## src/rtl/cyclic_bram_sched_if.sv

```systemverilog
// cyclic_bram_sched_if -- handshake bundle for cyclic_bram_sched.
//   s_*   : fill beats (payload goes straight to the banks, only control here)
//   cfg_* : read-job descriptor (passes-1, per-pass address window)
//   m_*   : read-data qualifiers aligned to the bank output mux
// master = producer/consumer side, slave = scheduler side.
interface cyclic_bram_sched_if #(
    parameter int R_ADDR_WIDTH = 3,
    parameter int REPEAT_WIDTH = 16
);
    logic                    s_valid;
    logic                    s_ready;
    logic                    s_last;
    logic                    cfg_valid;
    logic                    cfg_ready;
    logic [REPEAT_WIDTH-1:0] cfg_repeat;
    logic [R_ADDR_WIDTH-1:0] cfg_addr_min;
    logic [R_ADDR_WIDTH-1:0] cfg_addr_max;
    logic                    m_valid;
    logic                    m_ready;
    logic                    m_sel;
    logic                    m_last;

    modport master (
        output s_valid, s_last, cfg_valid, cfg_repeat, cfg_addr_min, cfg_addr_max, m_ready,
        input  s_ready, cfg_ready, m_valid, m_sel, m_last
    );

    modport slave (
        input  s_valid, s_last, cfg_valid, cfg_repeat, cfg_addr_min, cfg_addr_max, m_ready,
        output s_ready, cfg_ready, m_valid, m_sel, m_last
    );
endinterface

```

## src/rtl/cyclic_bram_sched.sv

```systemverilog
// cyclic_bram_sched -- ping-pong scheduler for two cyclic BRAM banks.
// One bank fills (wptr) while the other is read (rptr) for repeat+1 passes over
// [addr_min, addr_max]. A LATENCY-deep {valid,sel,last} pipe tracks the bank read
// latency; everything advances only on clken, which drops while the output stalls.
// Ports:
//   clk, rst            : clock, synchronous active-high reset
//   bus (slave)         : s_* fill handshake, cfg_* descriptor, m_* output qualifiers
//   clken               : shared bank clock enable
//   bank_w_en/r_en      : per-bank write/read enables
//   bank_resetn_local   : per-bank address reset, low for one cycle after a job
//   bank_addr_min/max   : per-bank latched read window, bank b at [b*W +: W]
// Optional: define CYCLIC_SCHED_STATS_EN to add stat_stall_cycles / stat_passes.
module cyclic_bram_sched #(
    parameter int R_DEPTH      = 8,
    parameter int LATENCY      = 3,
    parameter int REPEAT_WIDTH = 16,
    parameter int R_ADDR_WIDTH = $clog2(R_DEPTH)
) (
    input  logic                      clk,
    input  logic                      rst,
    cyclic_bram_sched_if.slave        bus,
    output logic                      clken,
    output logic [1:0]                bank_w_en,
    output logic [1:0]                bank_r_en,
    output logic [1:0]                bank_resetn_local,
    output logic [2*R_ADDR_WIDTH-1:0] bank_addr_min,
    output logic [2*R_ADDR_WIDTH-1:0] bank_addr_max
`ifdef CYCLIC_SCHED_STATS_EN
    ,
    output logic [31:0]               stat_stall_cycles,
    output logic [31:0]               stat_passes
`endif
);
    typedef enum logic [1:0] {EMPTY, FILL, FULL, READ} bank_state_t;

    bank_state_t             state_q [2];
    bank_state_t             state_d [2];
    logic                    wptr_q, wptr_d, rptr_q, rptr_d;
    logic [R_ADDR_WIDTH-1:0] min_q [2];
    logic [R_ADDR_WIDTH-1:0] max_q [2];
    logic [R_ADDR_WIDTH-1:0] addr_q, addr_d;
    logic [REPEAT_WIDTH-1:0] rep_q, pass_q, pass_d;
    logic [LATENCY:1]        vld_pipe, sel_pipe, lst_pipe;
    logic                    m_vld, s_ok, s_fire, cfg_ok, cfg_fire;
    logic                    rd_fire, pass_end, rd_last;

    // All externally visible outputs are forced to their idle values while rst is
    // high, so the reset state is visible before the first reset edge completes.
    assign m_vld    = vld_pipe[LATENCY] && !rst;
    assign clken    = !(m_vld && !bus.m_ready);
    assign s_ok     = !rst && clken && (state_q[wptr_q] == EMPTY || state_q[wptr_q] == FILL);
    assign s_fire   = s_ok && bus.s_valid;
    assign cfg_ok   = !rst && (state_q[rptr_q] == FULL);
    assign cfg_fire = cfg_ok && bus.cfg_valid;
    assign rd_fire  = !rst && clken && (state_q[rptr_q] == READ);
    assign pass_end = rd_fire && (addr_q == max_q[rptr_q]);
    assign rd_last  = pass_end && (pass_q == rep_q);

    assign bus.s_ready   = s_ok;
    assign bus.cfg_ready = cfg_ok;
    assign bus.m_valid   = m_vld;
    assign bus.m_sel     = sel_pipe[LATENCY] && !rst;
    assign bus.m_last    = lst_pipe[LATENCY] && !rst;

    for (genvar b = 0; b < 2; b++) begin : g_bank
        assign bank_addr_min[b*R_ADDR_WIDTH +: R_ADDR_WIDTH] = rst ? '0 : min_q[b];
        assign bank_addr_max[b*R_ADDR_WIDTH +: R_ADDR_WIDTH] = rst ? '0 : max_q[b];
    end

    // Fill and read touch disjoint banks: fill only acts on EMPTY/FILL, read only
    // on FULL/READ, so the two updates below never collide on one bank.
    always_comb begin
        state_d           = state_q;
        wptr_d            = wptr_q;
        rptr_d            = rptr_q;
        addr_d            = addr_q;
        pass_d            = pass_q;
        bank_w_en         = '0;
        bank_r_en         = '0;
        bank_resetn_local = rst ? 2'b00 : 2'b11;

        if (s_fire) begin
            bank_w_en[wptr_q] = 1'b1;
            state_d[wptr_q]   = bus.s_last ? FULL : FILL;
            if (bus.s_last)
                wptr_d = !wptr_q;
        end

        if (cfg_fire) begin
            state_d[rptr_q] = READ;
            addr_d          = bus.cfg_addr_min;
            pass_d          = '0;
        end

        if (rd_fire) begin
            bank_r_en[rptr_q] = 1'b1;
            if (pass_end) begin
                addr_d = min_q[rptr_q];
                pass_d = pass_q + 1'b1;
            end else begin
                addr_d = addr_q + 1'b1;
            end
            // Local reset lands on the final read edge, rewinding the bank's own
            // address logic for its next fill/read job.
            if (rd_last) begin
                state_d[rptr_q]           = EMPTY;
                bank_resetn_local[rptr_q] = 1'b0;
                rptr_d                    = !rptr_q;
            end
        end
    end

    always_ff @(posedge clk) begin
        if (rst) begin
            state_q  <= '{EMPTY, EMPTY};
            wptr_q   <= 1'b0;
            rptr_q   <= 1'b0;
            addr_q   <= '0;
            pass_q   <= '0;
            rep_q    <= '0;
            vld_pipe <= '0;
            sel_pipe <= '0;
            lst_pipe <= '0;
            for (int b = 0; b < 2; b++) begin
                min_q[b] <= '0;
                max_q[b] <= '0;
            end
        end else begin
            state_q <= state_d;
            wptr_q  <= wptr_d;
            rptr_q  <= rptr_d;
            addr_q  <= addr_d;
            pass_q  <= pass_d;
            if (cfg_fire) begin
                min_q[rptr_q] <= bus.cfg_addr_min;
                max_q[rptr_q] <= bus.cfg_addr_max;
                rep_q         <= bus.cfg_repeat;
            end
            if (clken) begin
                vld_pipe[1] <= rd_fire;
                sel_pipe[1] <= rptr_q;
                lst_pipe[1] <= rd_last;
                for (int k = 2; k <= LATENCY; k++) begin
                    vld_pipe[k] <= vld_pipe[k-1];
                    sel_pipe[k] <= sel_pipe[k-1];
                    lst_pipe[k] <= lst_pipe[k-1];
                end
            end
        end
    end

`ifdef CYCLIC_SCHED_STATS_EN
    always_ff @(posedge clk) begin
        if (rst) begin
            stat_stall_cycles <= '0;
            stat_passes       <= '0;
        end else begin
            if (!clken && stat_stall_cycles != '1)
                stat_stall_cycles <= stat_stall_cycles + 1'b1;
            if (pass_end && stat_passes != '1)
                stat_passes <= stat_passes + 1'b1;
        end
    end
`endif

endmodule

```

## src/flat_wrapper.sv

```systemverilog
// flat-port wrapper written by rule: the top's interface ports become plain ports
module cyclic_bram_sched_flat 
#(
    parameter int R_DEPTH      = 8,
    parameter int LATENCY      = 3,
    parameter int REPEAT_WIDTH = 16,
    parameter int R_ADDR_WIDTH = $clog2(R_DEPTH)
)
  (clk, rst, clken, bank_w_en, bank_r_en, bank_resetn_local, bank_addr_min, bank_addr_max, bus_s_valid, bus_s_last, bus_cfg_valid, bus_cfg_repeat, bus_cfg_addr_min, bus_cfg_addr_max, bus_m_ready, bus_s_ready, bus_cfg_ready, bus_m_valid, bus_m_sel, bus_m_last);
  cyclic_bram_sched_if #(.R_ADDR_WIDTH(R_ADDR_WIDTH), .REPEAT_WIDTH(REPEAT_WIDTH)) bus_i ();
  input  logic clk;
  input  logic rst;
  output logic clken;
  output logic [1:0] bank_w_en;
  output logic [1:0] bank_r_en;
  output logic [1:0] bank_resetn_local;
  output logic [2*R_ADDR_WIDTH-1:0] bank_addr_min;
  output logic [2*R_ADDR_WIDTH-1:0] bank_addr_max;
  input wire logic [$bits(bus_i.s_valid)-1:0] bus_s_valid;
  input wire logic [$bits(bus_i.s_last)-1:0] bus_s_last;
  input wire logic [$bits(bus_i.cfg_valid)-1:0] bus_cfg_valid;
  input wire logic [$bits(bus_i.cfg_repeat)-1:0] bus_cfg_repeat;
  input wire logic [$bits(bus_i.cfg_addr_min)-1:0] bus_cfg_addr_min;
  input wire logic [$bits(bus_i.cfg_addr_max)-1:0] bus_cfg_addr_max;
  input wire logic [$bits(bus_i.m_ready)-1:0] bus_m_ready;
  output wire logic [$bits(bus_i.s_ready)-1:0] bus_s_ready;
  output wire logic [$bits(bus_i.cfg_ready)-1:0] bus_cfg_ready;
  output wire logic [$bits(bus_i.m_valid)-1:0] bus_m_valid;
  output wire logic [$bits(bus_i.m_sel)-1:0] bus_m_sel;
  output wire logic [$bits(bus_i.m_last)-1:0] bus_m_last;
  assign bus_i.s_valid = bus_s_valid;
  assign bus_i.s_last = bus_s_last;
  assign bus_i.cfg_valid = bus_cfg_valid;
  assign bus_i.cfg_repeat = bus_cfg_repeat;
  assign bus_i.cfg_addr_min = bus_cfg_addr_min;
  assign bus_i.cfg_addr_max = bus_cfg_addr_max;
  assign bus_i.m_ready = bus_m_ready;
  assign bus_s_ready = bus_i.s_ready;
  assign bus_cfg_ready = bus_i.cfg_ready;
  assign bus_m_valid = bus_i.m_valid;
  assign bus_m_sel = bus_i.m_sel;
  assign bus_m_last = bus_i.m_last;
  cyclic_bram_sched #(.R_DEPTH(R_DEPTH), .LATENCY(LATENCY), .REPEAT_WIDTH(REPEAT_WIDTH), .R_ADDR_WIDTH(R_ADDR_WIDTH)) u_core (.clk(clk), .rst(rst), .bus(bus_i), .clken(clken), .bank_w_en(bank_w_en), .bank_r_en(bank_r_en), .bank_resetn_local(bank_resetn_local), .bank_addr_min(bank_addr_min), .bank_addr_max(bank_addr_max));
endmodule
```

## config.mk

```make
export PLATFORM = ihp-sg13g2
export DESIGN_NAME = cyclic_bram_sched_flat
export DESIGN_NICKNAME = d
export VERILOG_FILES = /design/src/rtl/cyclic_bram_sched_if.sv /design/src/rtl/cyclic_bram_sched.sv /design/src/flat_wrapper.sv
export SDC_FILE = /design/constraint.sdc
export NUM_CORES = 1
export LEC_CHECK = 0
export BUFFER_PORTS_ARGS = -buffer_cell sg13g2_buf_2
export CAP_MARGIN = 20
export CORE_MARGIN = 22
export CORE_UTILIZATION = 30
export CTS_CLUSTER_DIAMETER = 80
export DETAILED_ROUTE_END_ITERATION = 7
export HOLD_SLACK_MARGIN = 0.1
export PLACE_DENSITY = 0.53
export SETUP_SLACK_MARGIN = 0.2
export SLEW_MARGIN = 20
export SYNTH_ARGS = -nofsm -noshare
export SYNTH_HDL_FRONTEND = slang
export SYNTH_SLANG_ARGS = --single-unit
```

## constraint.sdc

```tcl
create_clock -name clk -period 2.15 [get_ports clk]
set_clock_uncertainty 0.2 [all_clocks]
set_input_delay 0.3225 -clock clk [delete_from_list [all_inputs] [get_ports clk]]
set_output_delay 0.3225 -clock clk [all_outputs]
set_load 0.02 [all_outputs]
```

# Word level (Yosys, flattened, before mapping)
# Memory sizes are Yosys's and may differ from the RTL's. A register that Yosys moved wholly into a read port is not among the register bits.
# Cells that the tools add are included.
# Widths: inputs -> output; s select.
# word_totals
regBits	50
ramBits	12
input_bits	28
out_inout_bits	24
elab_cells	112
mem_count	2
# op_classes
addsub	2
n_lt_le_gt_ge	8
n_eq_ne	5
muxes	50
n_bitwise	7
n_reduce_logical	28
# memory_table
memory	depth	word_bits	read_ports	rd_clocked_by_memory_dff	wr	line_no	source
u_core.max_q	2	3	3	1	2	cyclic_bram_sched.sv:40	logic [R_ADDR_WIDTH-1:0] max_q [2];
u_core.min_q	2	3	3	1	2	cyclic_bram_sched.sv:39	logic [R_ADDR_WIDTH-1:0] min_q [2];
# ops
cell	count
$mux 16	3
$mux 2	14
$mux 3	9
$add 16x1->16 const B	1
$eq 16x16->1	1
$logic_and 1x1->1	16
$mux 4	4
$mux 1	15
$reduce_or 3->1	2
$logic_not 1->1	5
$and 4x4->4	1
$bwmux 4	1
$demux 2 s1	2
$eq 2x2->1 const B	2
$ge 2x2->1 const B	2
$lt 1x2->1 const B	2
$lt 2x1->1 const B	2
$not 1->2	2
$not 4->4	1
$or 4x4->4	1
$reduce_and 2->1	2
$add 3x1->3 const B	1
$eq 3x3->1	1
$and 2x2->2	1
7 further kinds	9

# Depth between registers and ports, before layout
# Gate-level depths: netlist of the first run.
# depth
ltp_word	14
ltp_mapped	9
depth_no_buf	6

# Worst setup path after synthesis of the first run
# OpenSTA, ideal clock, no wires.
# synth_path
kind	reg2out
from	register with a tool-made name
to	output bank_resetn_local[1]
arrival_ns	1.210
t_required_ns	1.627
slack_ns	0.418
path_stages_with_launch	10
path_buffers	3
path_cell_list	dfrbpq_1 > buf_1 > mux2_1 > xnor2_1 > and3_1 > buf_2 > and3_1 > buf_2 > and2_1 > nor2_1
# synth_lines
element	line_no	source
end, declared	flat_wrapper.sv:16	output logic [1:0] bank_resetn_local;

# Worst setup path after layout of the first run
# layout_path
from	register u_core.rep_q[14]
to	output bank_resetn_local[1]
# layout_via
elab_chain_cells	4
# layout_lines
element	line_no	source
start, declared	cyclic_bram_sched.sv:42	logic [REPEAT_WIDTH-1:0] rep_q, pass_q, pass_d;
start signal, assigned	cyclic_bram_sched.sv:137	rep_q <= bus.cfg_repeat;
$eq 16x16->1	cyclic_bram_sched.sv:57	assign rd_last = pass_end && (pass_q == rep_q);
$logic_and 1x1->1	cyclic_bram_sched.sv:57	
$mux 2	cyclic_bram_sched.sv:105	if (rd_last) begin
$mux 2	cyclic_bram_sched.sv:95	if (rd_fire) begin
# No other way between the ends.

==> out/results.md, run 1 <==
| Step | Parameter | Reported |
|:---|:---|:---|
| timing | Setup violators final | 0 |
| place | HPWL after detailed placement | 9110 um |
| drt | Detailed router's first-iteration violation count | 99 |
| floorplanning | Chip Height | 185 um |
| cts | Deepest clock path buffer count | 2 |
| yosys | Number of warnings issued by yosys | 1 |
| timing | Final worst slack | 0.166 ns |
| timing | RSZ-0062 raised after global routing | yes |
| worst setup path | Beginning of the worst register-to-register path | u_core.rep_q[14] |
| job | Max-cap violations | 0 |
| timing | Final-report hold violation count | 0 |
| worst setup path | Combined buffer and inverter count along the critical path | 2 |
| drt | Vias per Instance | 5.29 |
| cts | Skew-Pair Late Insertion Delay | 0.29 ns |
| timing | Total negative slack for setup checks | 0 ns |
| cts | Library cell used as clock root buffer | sg13g2_buf_8 |
| min path | Min-delay src | u_core.vld_pipe[2] |
| cells and area | Post-route insts no fill | 533 |
| floorplanning | Core region area | 19700 um^2 |
| global routing | Pin count of the biggest net entering global routing | 17 |
| yosys | Cell types occupying the most area after synthesis | sg13g2_dfrbpq_1, sg13g2_mux2_1, sg13g2_nand2_1, sg13g2_a21oi_1, sg13g2_xnor2_1 |
| min path | Hold Path End | u_core.vld_pipe[2] |
| yosys | Number of synthesized register bits | 63 |
| floorplanning | Initial Util | 0.304 |
| drt | Routed vias | 2821 |
| worst setup path | Cell family with most CP delay | simple AND/OR/NAND/NOR gates |
| worst setup path | Worst reg-to-reg path cell count | 16 |
| yosys | Cell type with the largest total area after synthesis | sg13g2_dfrbpq_1 |
| worst setup path | Worst-case register-to-register setup slack | 0.19 ns |
| timing | Crit share post-route | 0.923 |
| cells and area | Number of nets in the layout | 562 |
| cts | Number of buffers created by CTS | 17 |
| cells and area | Growth of design area from synthesis to finish | 39.2% |
| timing | Worst slew pin tran | 0.418 ns |
| worst setup path | Capturing element type of the critical path | output pin |
| timing | Relative slew slack | 0.833 |
| worst setup path | Worst Setup Start Kind | flop |
| yosys | Synthesized netlist cell count | 348 |
| floorplanning | # IOs | 52 |
| timing | Highest attainable clock frequency | 504 MHz |
| drt | ANT nets after route | 0 |
| global routing | Metal2 GRT Util | 0.127 |
| outcome | Result of the run | complete, but fails checks |
| drt | DR pass1 iterations | 4 |
| timing | Number of max-fanout violations in the final report | 1 |
| floorplanning | Die area | 34400 um^2 |
| global routing | Global routing usage on Metal3 | 0.0832 |
| floorplanning | Die outline width | 185 um |
| cells and area | Share of layout cells above drive strength 1 | 0.176 |
| worst setup path | Required time of the critical path | 1.63 ns |
| yosys | Mean area per synthesized cell | 17.2 um^2 |
| place | Total of buffers placed on input and output ports | 51 |
| place | Cell total after placement | 466 |
| cts | Sink Count | 63 |
| cells and area | Antenna cells | 0 |
| worst setup path | Slowest Stage Delay on Critical Path | 0.19 ns |
| global routing | Global routing usage summed across all routing layers | 0.0513 |
| cells and area | Share of the core filled with cells in the final layout | 0.423 |
| place | Dpl ws | 0.177 ns |
| pwr | IR Drop Worst-Case VDD | 0.0178 V |
| worst setup path | RR Endpoint | u_core.state_q[1] |
| worst setup path | Setup Crit Path Kind | flop to output pin |
| yosys | Number of distinct library cells after synthesis | 29 |
| yosys | Primary flip-flop cell chosen by synthesis mapping | sg13g2_dfrbpq_1 |
| drt | Avg WL per Cell | 22.9 um |
| yosys | Netlist Area Pre-Place | 6000 um^2 |
| floorplanning | Number of rows in the core area | 37 |
| pwr | Pwr Total | 3300 uW |
| timing | Min Tclk post-route | 1.98 ns |
| global routing | Global-route wire length before repair | 19500 um |
| drt | Remaining routing DRC violations | 0 |
| global routing | Antenna violations before repair | 0 |
| pwr | Static power due to leakage | 0.760 uW |
| cts | H-tree levels | 4 |
| floorplanning | Number of tap cells added at floorplan | 0 |
| global routing | Metal4 layer usage reported by global route | 0 |
| worst setup path | Cell-by-cell listing of the critical path | xnor2_1 -> nand4_1 -> nor4_2 -> and3_2 -> and2_1 -> buf_2 -> nor2_2 -> buf_8 |
| global routing | Remaining global-route overflow | 0 |
| min path | Hold Crit Class | flop to flop |
| pwr | Power per cell area | 395 nW/um^2 |
| cts | CTS tree | done |
| worst setup path | Crit path max fanout | 3 |
| worst setup path | Number of gates on the worst path with buffers counted | 8 |
| worst setup path | Worst path arrival time | 1.46 ns |
| cts | Post-CTS clock slew at the launch and capture registers of the worst setup and hold paths | 0.03 ns |
| timing | Final-report max-slew violation count | 0 |
| global routing | Most used routing layer | Metal2 |
| global routing | Number of global-route vias before repair | 3015 |
| drt | Post-detailed-routing wire length | 12200 um |
| yosys | Share of the synthesized area in the top cell type | 0.515 |
| outcome | Violations in the final reports | max-fanout violations |
| worst setup path | CP max stage cell | sg13g2_dfrbpq_2 |
| yosys | Sequential area share after synthesis | 0.515 |
| place | Global placer's final weighted congestion | 0.521 |
| min path | Count of cells along the worst hold path | 2 |
==> state kept, by name, summed over array words and instances (netlist names), named ones only <==
| signal | flops |
|---|---|
| u_core.pass_q | 16 |
| u_core.rep_q | 16 |
| u_core.max_q | 6 |
| u_core.min_q | 6 |
| u_core.state_q | 4 |
| u_core.addr_q | 3 |
| u_core.lst_pipe | 3 |
| u_core.sel_pipe | 3 |
| u_core.vld_pipe | 3 |
| u_core.rptr_q | 1 |
| u_core.wptr_q | 1 |
==> worst max-delay path by stage <==
stage	startpoint	to
global route	u_core.pass_q[14]	bank_resetn_local[1]
CTS	u_core.rep_q[15]	bank_resetn_local[1]
finish	u_core.rep_q[14]	bank_resetn_local[1]
detailed placement	bus_m_ready	u_core.pass_q[15]
floorplan	flop	bank_resetn_local[1]
global placement	bus_m_ready	u_core.pass_q[15]
==> layout make-up <==
| cell class | instances | area, um^2 |
|---|---|---|
| fill | 1217 | 11400 |
| sequential | 63 | 3110 |
| multi-input combinational | 253 | 2700 |
| timing repair buffer | 124 | 1260 |
| clock buffer | 17 | 749 |
| tie | 63 | 457 |
| inverter | 12 | 65.3 |
| clock inverter | 1 | 5.44 |
==> through the flow <==
stage                     hold slack [ns]  cell area, um^2
after CTS                           0.102             8270
after global routing                0.111             8350
final                              0.0962             8350
after floorplan                    0.0673             6450
after detailed placement           0.0835             6930
after global placement             0.0820             6930
==> metal layers <==
metal   routed length [um]  part of all wire  up-vias
Metal1                   -                 -     1538
Metal2                6730              0.55     1255
Metal3                5350              0.44       28
Metal4                 137             0.011        0
Metal5                   0                 0        -
==> synthesized netlist by cell type, drive strengths merged (4+ instances only) <==
library cell	n
nand2b	4
nand3b	6
nor2b	17
dfrbpq	63
and3	6
and2	12
inv	12
a21o	4
mux2	30
nor2	18
xnor2	20
nor3	4
nand3	11
a21oi	37
nand4	8
o21ai	6
buf	19
nand2	55
a221oi	4
==> kinds of logic after synthesis <==
family,Yosys count,synth area share
AO/OA/AOI/OAI,54,0.0886
XOR/XNOR,21,0.0508
buffers and inverters,31,0.0372
flip-flops,63,0.515
multiplexers,30,0.0907
other,1,0.00121
AND/OR/NAND/NOR,148,0.217
==> where the power goes <==
part | total (uW) | switching (uW) | internal, uW
logic | 144 | 72.8 | 71.4
registers | 1610 | 5.97 | 1610
clock network | 1540 | 428 | 1110
==> tightest hold or removal path, stage by stage, from the launching register on <==
cell	delay, ns
sg13g2_dfrbpq_1	0.18
sg13g2_nand2_1	0.04
sg13g2_a21oi_1	0.05
==> timing repair <==
item / in CTS / in global routing
setup buffers: 17 / 6
setup endpoints to repair: 2 / 4
endpoints found under the hold margin: 34 / 0
gates resized for setup: 13 / 9
pin swaps: 8 / 9
hold buffers: 26 / 0
==> layout by cell type (no fill, tap or decap) <==
master                netlist  layout
sg13g2_tiehi                1      63
sg13g2_nand2_1             55      55
sg13g2_buf_2                2      52
sg13g2_dfrbpq_1            63      50
sg13g2_buf_1               16      44
sg13g2_a21oi_1             37      36
sg13g2_mux2_1              30      30
sg13g2_dlygate4sd3_1        0      26
sg13g2_xnor2_1             20      20
sg13g2_nor2b_1             17      17
sg13g2_nor2_1              18      17
sg13g2_buf_16               0      16
sg13g2_inv_1               12      13
sg13g2_dfrbpq_2             0      13
sg13g2_and2_1              12      12
sg13g2_nand3_1             11      11
sg13g2_nand4_1              8       8
sg13g2_nand3b_1             6       6
sg13g2_o21ai_1              6       6
sg13g2_and3_2               3       5
sg13g2_nand2b_1             4       4
sg13g2_a221oi_1             4       4
sg13g2_a21o_1               4       4
sg13g2_nor3_1               4       4
sg13g2_nor4_2               2       3
sg13g2_or2_1                3       3
sg13g2_a22oi_1              3       3
sg13g2_buf_8                1       3
sg13g2_a21oi_2              0       1
sg13g2_and3_1               3       1
sg13g2_nor2_2               0       1
sg13g2_and4_1               1       1
sg13g2_xor2_1               1       1
No activity file was read; power rests on OpenSTA's default activity.
==> run 2, diff against run 1 <==
- clock period: 2.15 -> 1.9 ns (I/O delays scaled with it)
==> run 2 against run 1 <==
  * The run ends with max-fanout violations, negative setup slack unresolved
  * Power rose by 13%
  * Critical path depth fell by 1
  * Sequential power rose by 14%
  * Worst hold slack improved by 0.00090 ns
  * Via count fell by 0.71%
  * Largest cell class unchanged
  * Largest power group unchanged
  * Highest routed layer unchanged
==> out/results.md, run 2 (synthesis results as in run 1) <==
| Step | Parameter | Reported | Delta |
|:---|:---|:---|:---|
| outcome | Result of the run | complete, but fails checks | unchanged |
| outcome | Violations in the final reports | max-fanout violations, negative setup slack | was max-fanout violations |
| pwr | Static power due to leakage | 0.746 uW | was 0.760 uW |
| drt | Routed vias | 2801 | was 2821 |
| drt | Metal2 Routed Length | 6840 um | was 6730 um |
| worst setup path | Worst setup path start | u_core.rep_q[9] | was u_core.rep_q[14] |
| drt | Vias per Instance | 5.02 | was 5.29 |
| floorplanning | # IOs | 52 | unchanged |
| worst setup path | Number of gates on the worst path with buffers counted | 7 | was 8 |
| cells and area | Antenna cells | 0 | unchanged |
| cells and area | Leading cell type in the layout, fill and taps excluded | sg13g2_tiehi | unchanged |
| cells and area | Top library cells by usage in the layout, fill and taps aside | sg13g2_tiehi, sg13g2_buf_1, sg13g2_nand2_1 | was sg13g2_tiehi, sg13g2_nand2_1, sg13g2_buf_2 |
| cts | Skew-Pair Late Insertion Delay | 0.29 ns | about the same |
| drt | Post-detailed-routing wire length | 12100 um | was 12200 um |
| cts | Deepest clock path buffer count | 2 | unchanged |
| global routing | Global-route wire length before repair | 19300 um | was 19500 um |
| worst setup path | Worst Setup Start Kind | flop | unchanged |
| floorplanning | Number of rows in the core area | 37 | unchanged |
| worst setup path | Worst-case register-to-register setup slack | 0 ns | was 0.19 ns |
| global routing | Antenna violations before repair | 0 | unchanged |
| timing | Worst slew pin tran | 0.232 ns | was 0.418 ns |
| min path | Count of cells along the worst hold path | 2 | unchanged |
| cts | H-tree levels | 4 | unchanged |
| job | Max-cap violations | 0 | unchanged |
| timing | Setup violators final | 1 | was 0 |
| pwr | IR Drop Worst-Case VDD | 0.00842 V | was 0.0178 V |
| worst setup path | Beginning of the worst register-to-register path | u_core.rep_q[9] | was u_core.rep_q[14] |
| cts | Library cell used as clock root buffer | sg13g2_buf_8 | unchanged |
| drt | Avg WL per Cell | 21.7 um | was 22.9 um |
| timing | Crit share post-route | 1.01 |  |
| worst setup path | Capturing element type of the critical path | output pin | unchanged |
| floorplanning | Die outline width | 185 um | unchanged |
| drt | Detailed router's first-iteration violation count | 89 | was 99 |
| timing | Final-report hold violation count | 0 | unchanged |
| worst setup path | Worst reg-to-reg path cell count | 15 | was 16 |
| worst setup path | Crit path max fanout | 3 | unchanged |
| drt | Remaining routing DRC violations | 0 | unchanged |
| drt | ANT nets after route | 0 | unchanged |
| worst setup path | Setup Crit Path Kind | flop to output pin | unchanged |
| floorplanning | Chip Height | 185 um | unchanged |
| timing | Number of max-fanout violations in the final report | 1 | unchanged |
| cts | Sink Count | 63 | unchanged |
| global routing | Global routing usage summed across all routing layers | 0.0502 | was 0.0513 |
| floorplanning | Number of tap cells added at floorplan | 0 | unchanged |
| timing | Highest attainable clock frequency | 523 MHz |  |
| worst setup path | Setup crit end | bank_resetn_local[0] | was bank_resetn_local[1] |
| timing | Min Tclk post-route | 1.91 ns |  |
| timing | Total negative slack for setup checks | -0.0105 ns | was 0 ns |
| drt | Highest routed layer | Metal4 | unchanged |
| pwr | Power per cell area | 431 nW/um^2 | was 395 nW/um^2 |
| cells and area | Share of the core filled with cells in the final layout | 0.439 | was 0.423 |
| cells and area | Growth of design area from synthesis to finish | 44.4% | was 39.2% |
| floorplanning | Die area | 34400 um^2 | unchanged |
| place | HPWL after detailed placement | 9080 um | was 9110 um |
| timing | Relative slew slack | 0.907 | was 0.833 |
| floorplanning | Initial Util | 0.304 | unchanged |
| global routing | Remaining global-route overflow | 0 | unchanged |
| timing | RSZ-0062 raised after global routing | yes | unchanged |
| timing | Final worst slack | -0.0105 ns | was 0.166 ns |
| worst setup path | Worst path arrival time | 1.43 ns | was 1.46 ns |
| floorplanning | Core region area | 19700 um^2 | unchanged |
| cells and area | Number of nets in the layout | 587 | was 562 |
| drt | Routed Metal3 length | 5190 um | was 5350 um |
| drt | DR pass1 iterations | 4 | unchanged |
| drt | DR WL Metal4 | 92 um | was 137 um |
| worst setup path | CP max stage cell | sg13g2_dfrbpq_1 | was sg13g2_dfrbpq_2 |
| cts | Post-CTS clock slew at the launch and capture registers of the worst setup and hold paths | 0.03 ns | about the same |
| min path | Hold Crit Class | flop to flop | unchanged |
| worst setup path | Slowest Stage Delay on Critical Path | 0.20 ns | was 0.19 ns |
| global routing | Pin count of the biggest net entering global routing | 17 | unchanged |
| place | Total of buffers placed on input and output ports | 51 | unchanged |
| cells and area | Largest registers | u_core.pass_q: 16 flops, u_core.rep_q: 16 flops | unchanged |
| worst setup path | Cell family with most CP delay | simple AND/OR/NAND/NOR gates | unchanged |
| global routing | Number of global-route vias before repair | 3028 | was 3015 |
| worst setup path | Combined buffer and inverter count along the critical path | 2 | unchanged |
| worst setup path | Required time of the critical path | 1.41 ns | was 1.63 ns |
| worst setup path | RR Endpoint | u_core.state_q[1] | unchanged |
| worst setup path | Cell-by-cell listing of the critical path | xnor2_1 -> nand4_1 -> nor4_2 -> and3_2 -> buf_1 -> a21oi_2 -> buf_8 | was xnor2_1 -> nand4_1 -> nor4_2 -> and3_2 -> and2_1 -> buf_2 -> nor2_2 -> buf_8 |
| timing | Final-report max-slew violation count | 0 | unchanged |
| cts | CTS tree | done | unchanged |
| cells and area | Share of layout cells above drive strength 1 | 0.215 | was 0.176 |
| place | Global placer's final weighted congestion | 0.527 | was 0.521 |
| cts | Number of buffers created by CTS | 17 | unchanged |
[run 2: layout make-up]
| type | count | area (um^2) |
|---|---|---|
| fillers | 1209 | 11100 |
| flip-flops and latches | 63 | 3140 |
| multi-input cells | 253 | 2710 |
| repair buffers | 149 | 1530 |
| clock buffers | 17 | 749 |
| tie cells | 63 | 457 |
| inverters | 12 | 65.3 |
| clock inverters | 1 | 5.44 |
[run 2: how the worst min path moves through the flow]
stage / start / to / slack [ns]
after floorplan: u_core.lst_pipe[2] / u_core.lst_pipe[3] / 0.07
after global placement: u_core.lst_pipe[2] / u_core.lst_pipe[3] / 0.08
after detailed placement: u_core.lst_pipe[2] / u_core.lst_pipe[3] / 0.09
after CTS: u_core.vld_pipe[1] / u_core.vld_pipe[2] / 0.10
after global routing: rst / u_core.pass_q[9] / 0.11
final: u_core.lst_pipe[1] / u_core.lst_pipe[2] / 0.1
[run 2: worst register-to-register path, stage delays in order (launching register included)]
cell and delay (ns):
sg13g2_dfrbpq_1 0.20, sg13g2_xnor2_1 0.10, sg13g2_nand4_1 0.17, sg13g2_nor4_2 0.20, sg13g2_and3_2 0.20, sg13g2_and2_2 0.12, sg13g2_buf_1 0.07, sg13g2_buf_1 0.06
sg13g2_buf_1 0.06, sg13g2_buf_1 0.06, sg13g2_buf_1 0.06, sg13g2_buf_1 0.06, sg13g2_buf_1 0.06, sg13g2_buf_1 0.06, sg13g2_buf_1 0.06, sg13g2_nor3_1 0.03
[run 2: per-stage QoR]
stage	worst slack [ns]	instance area (um^2)	total power, uW	instances	hold slack, ns
floorplan	0.205	6450	1910	410	0.0673
global placement	0.0835	6980	1960	473	0.0824
detailed placement	0.0569	6980	1960	473	0.0875
CTS	0.00481	8440	3760	539	0.101
global route	-0.108	8660	3850	558	0.108
finish	-0.0105	8660	3740	558	0.0971
[run 2: repair_timing]
action / in CTS / in global routing
hold endpoints to repair: 36 / 0
setup endpoints to repair: 12 / 49
setup buffers: 20 / 19
hold buffers: 28 / 0
resized for setup: 30 / 17
cloned: 0 / 0
pin swaps: 13 / 13
[run 2: per-layer routing]
layer,vias to the layer above,GRT usage
Metal1,1589,-
Metal2,1183,0.125
Metal3,29,0.0806
Metal4,0,0
Metal5,-,0
[run 2: power by group]
part           switching (uW)  total, uW  internal [uW]
clock                     482       1740           1260
combinational            83.7        170           86.4
sequential               6.27       1830           1820
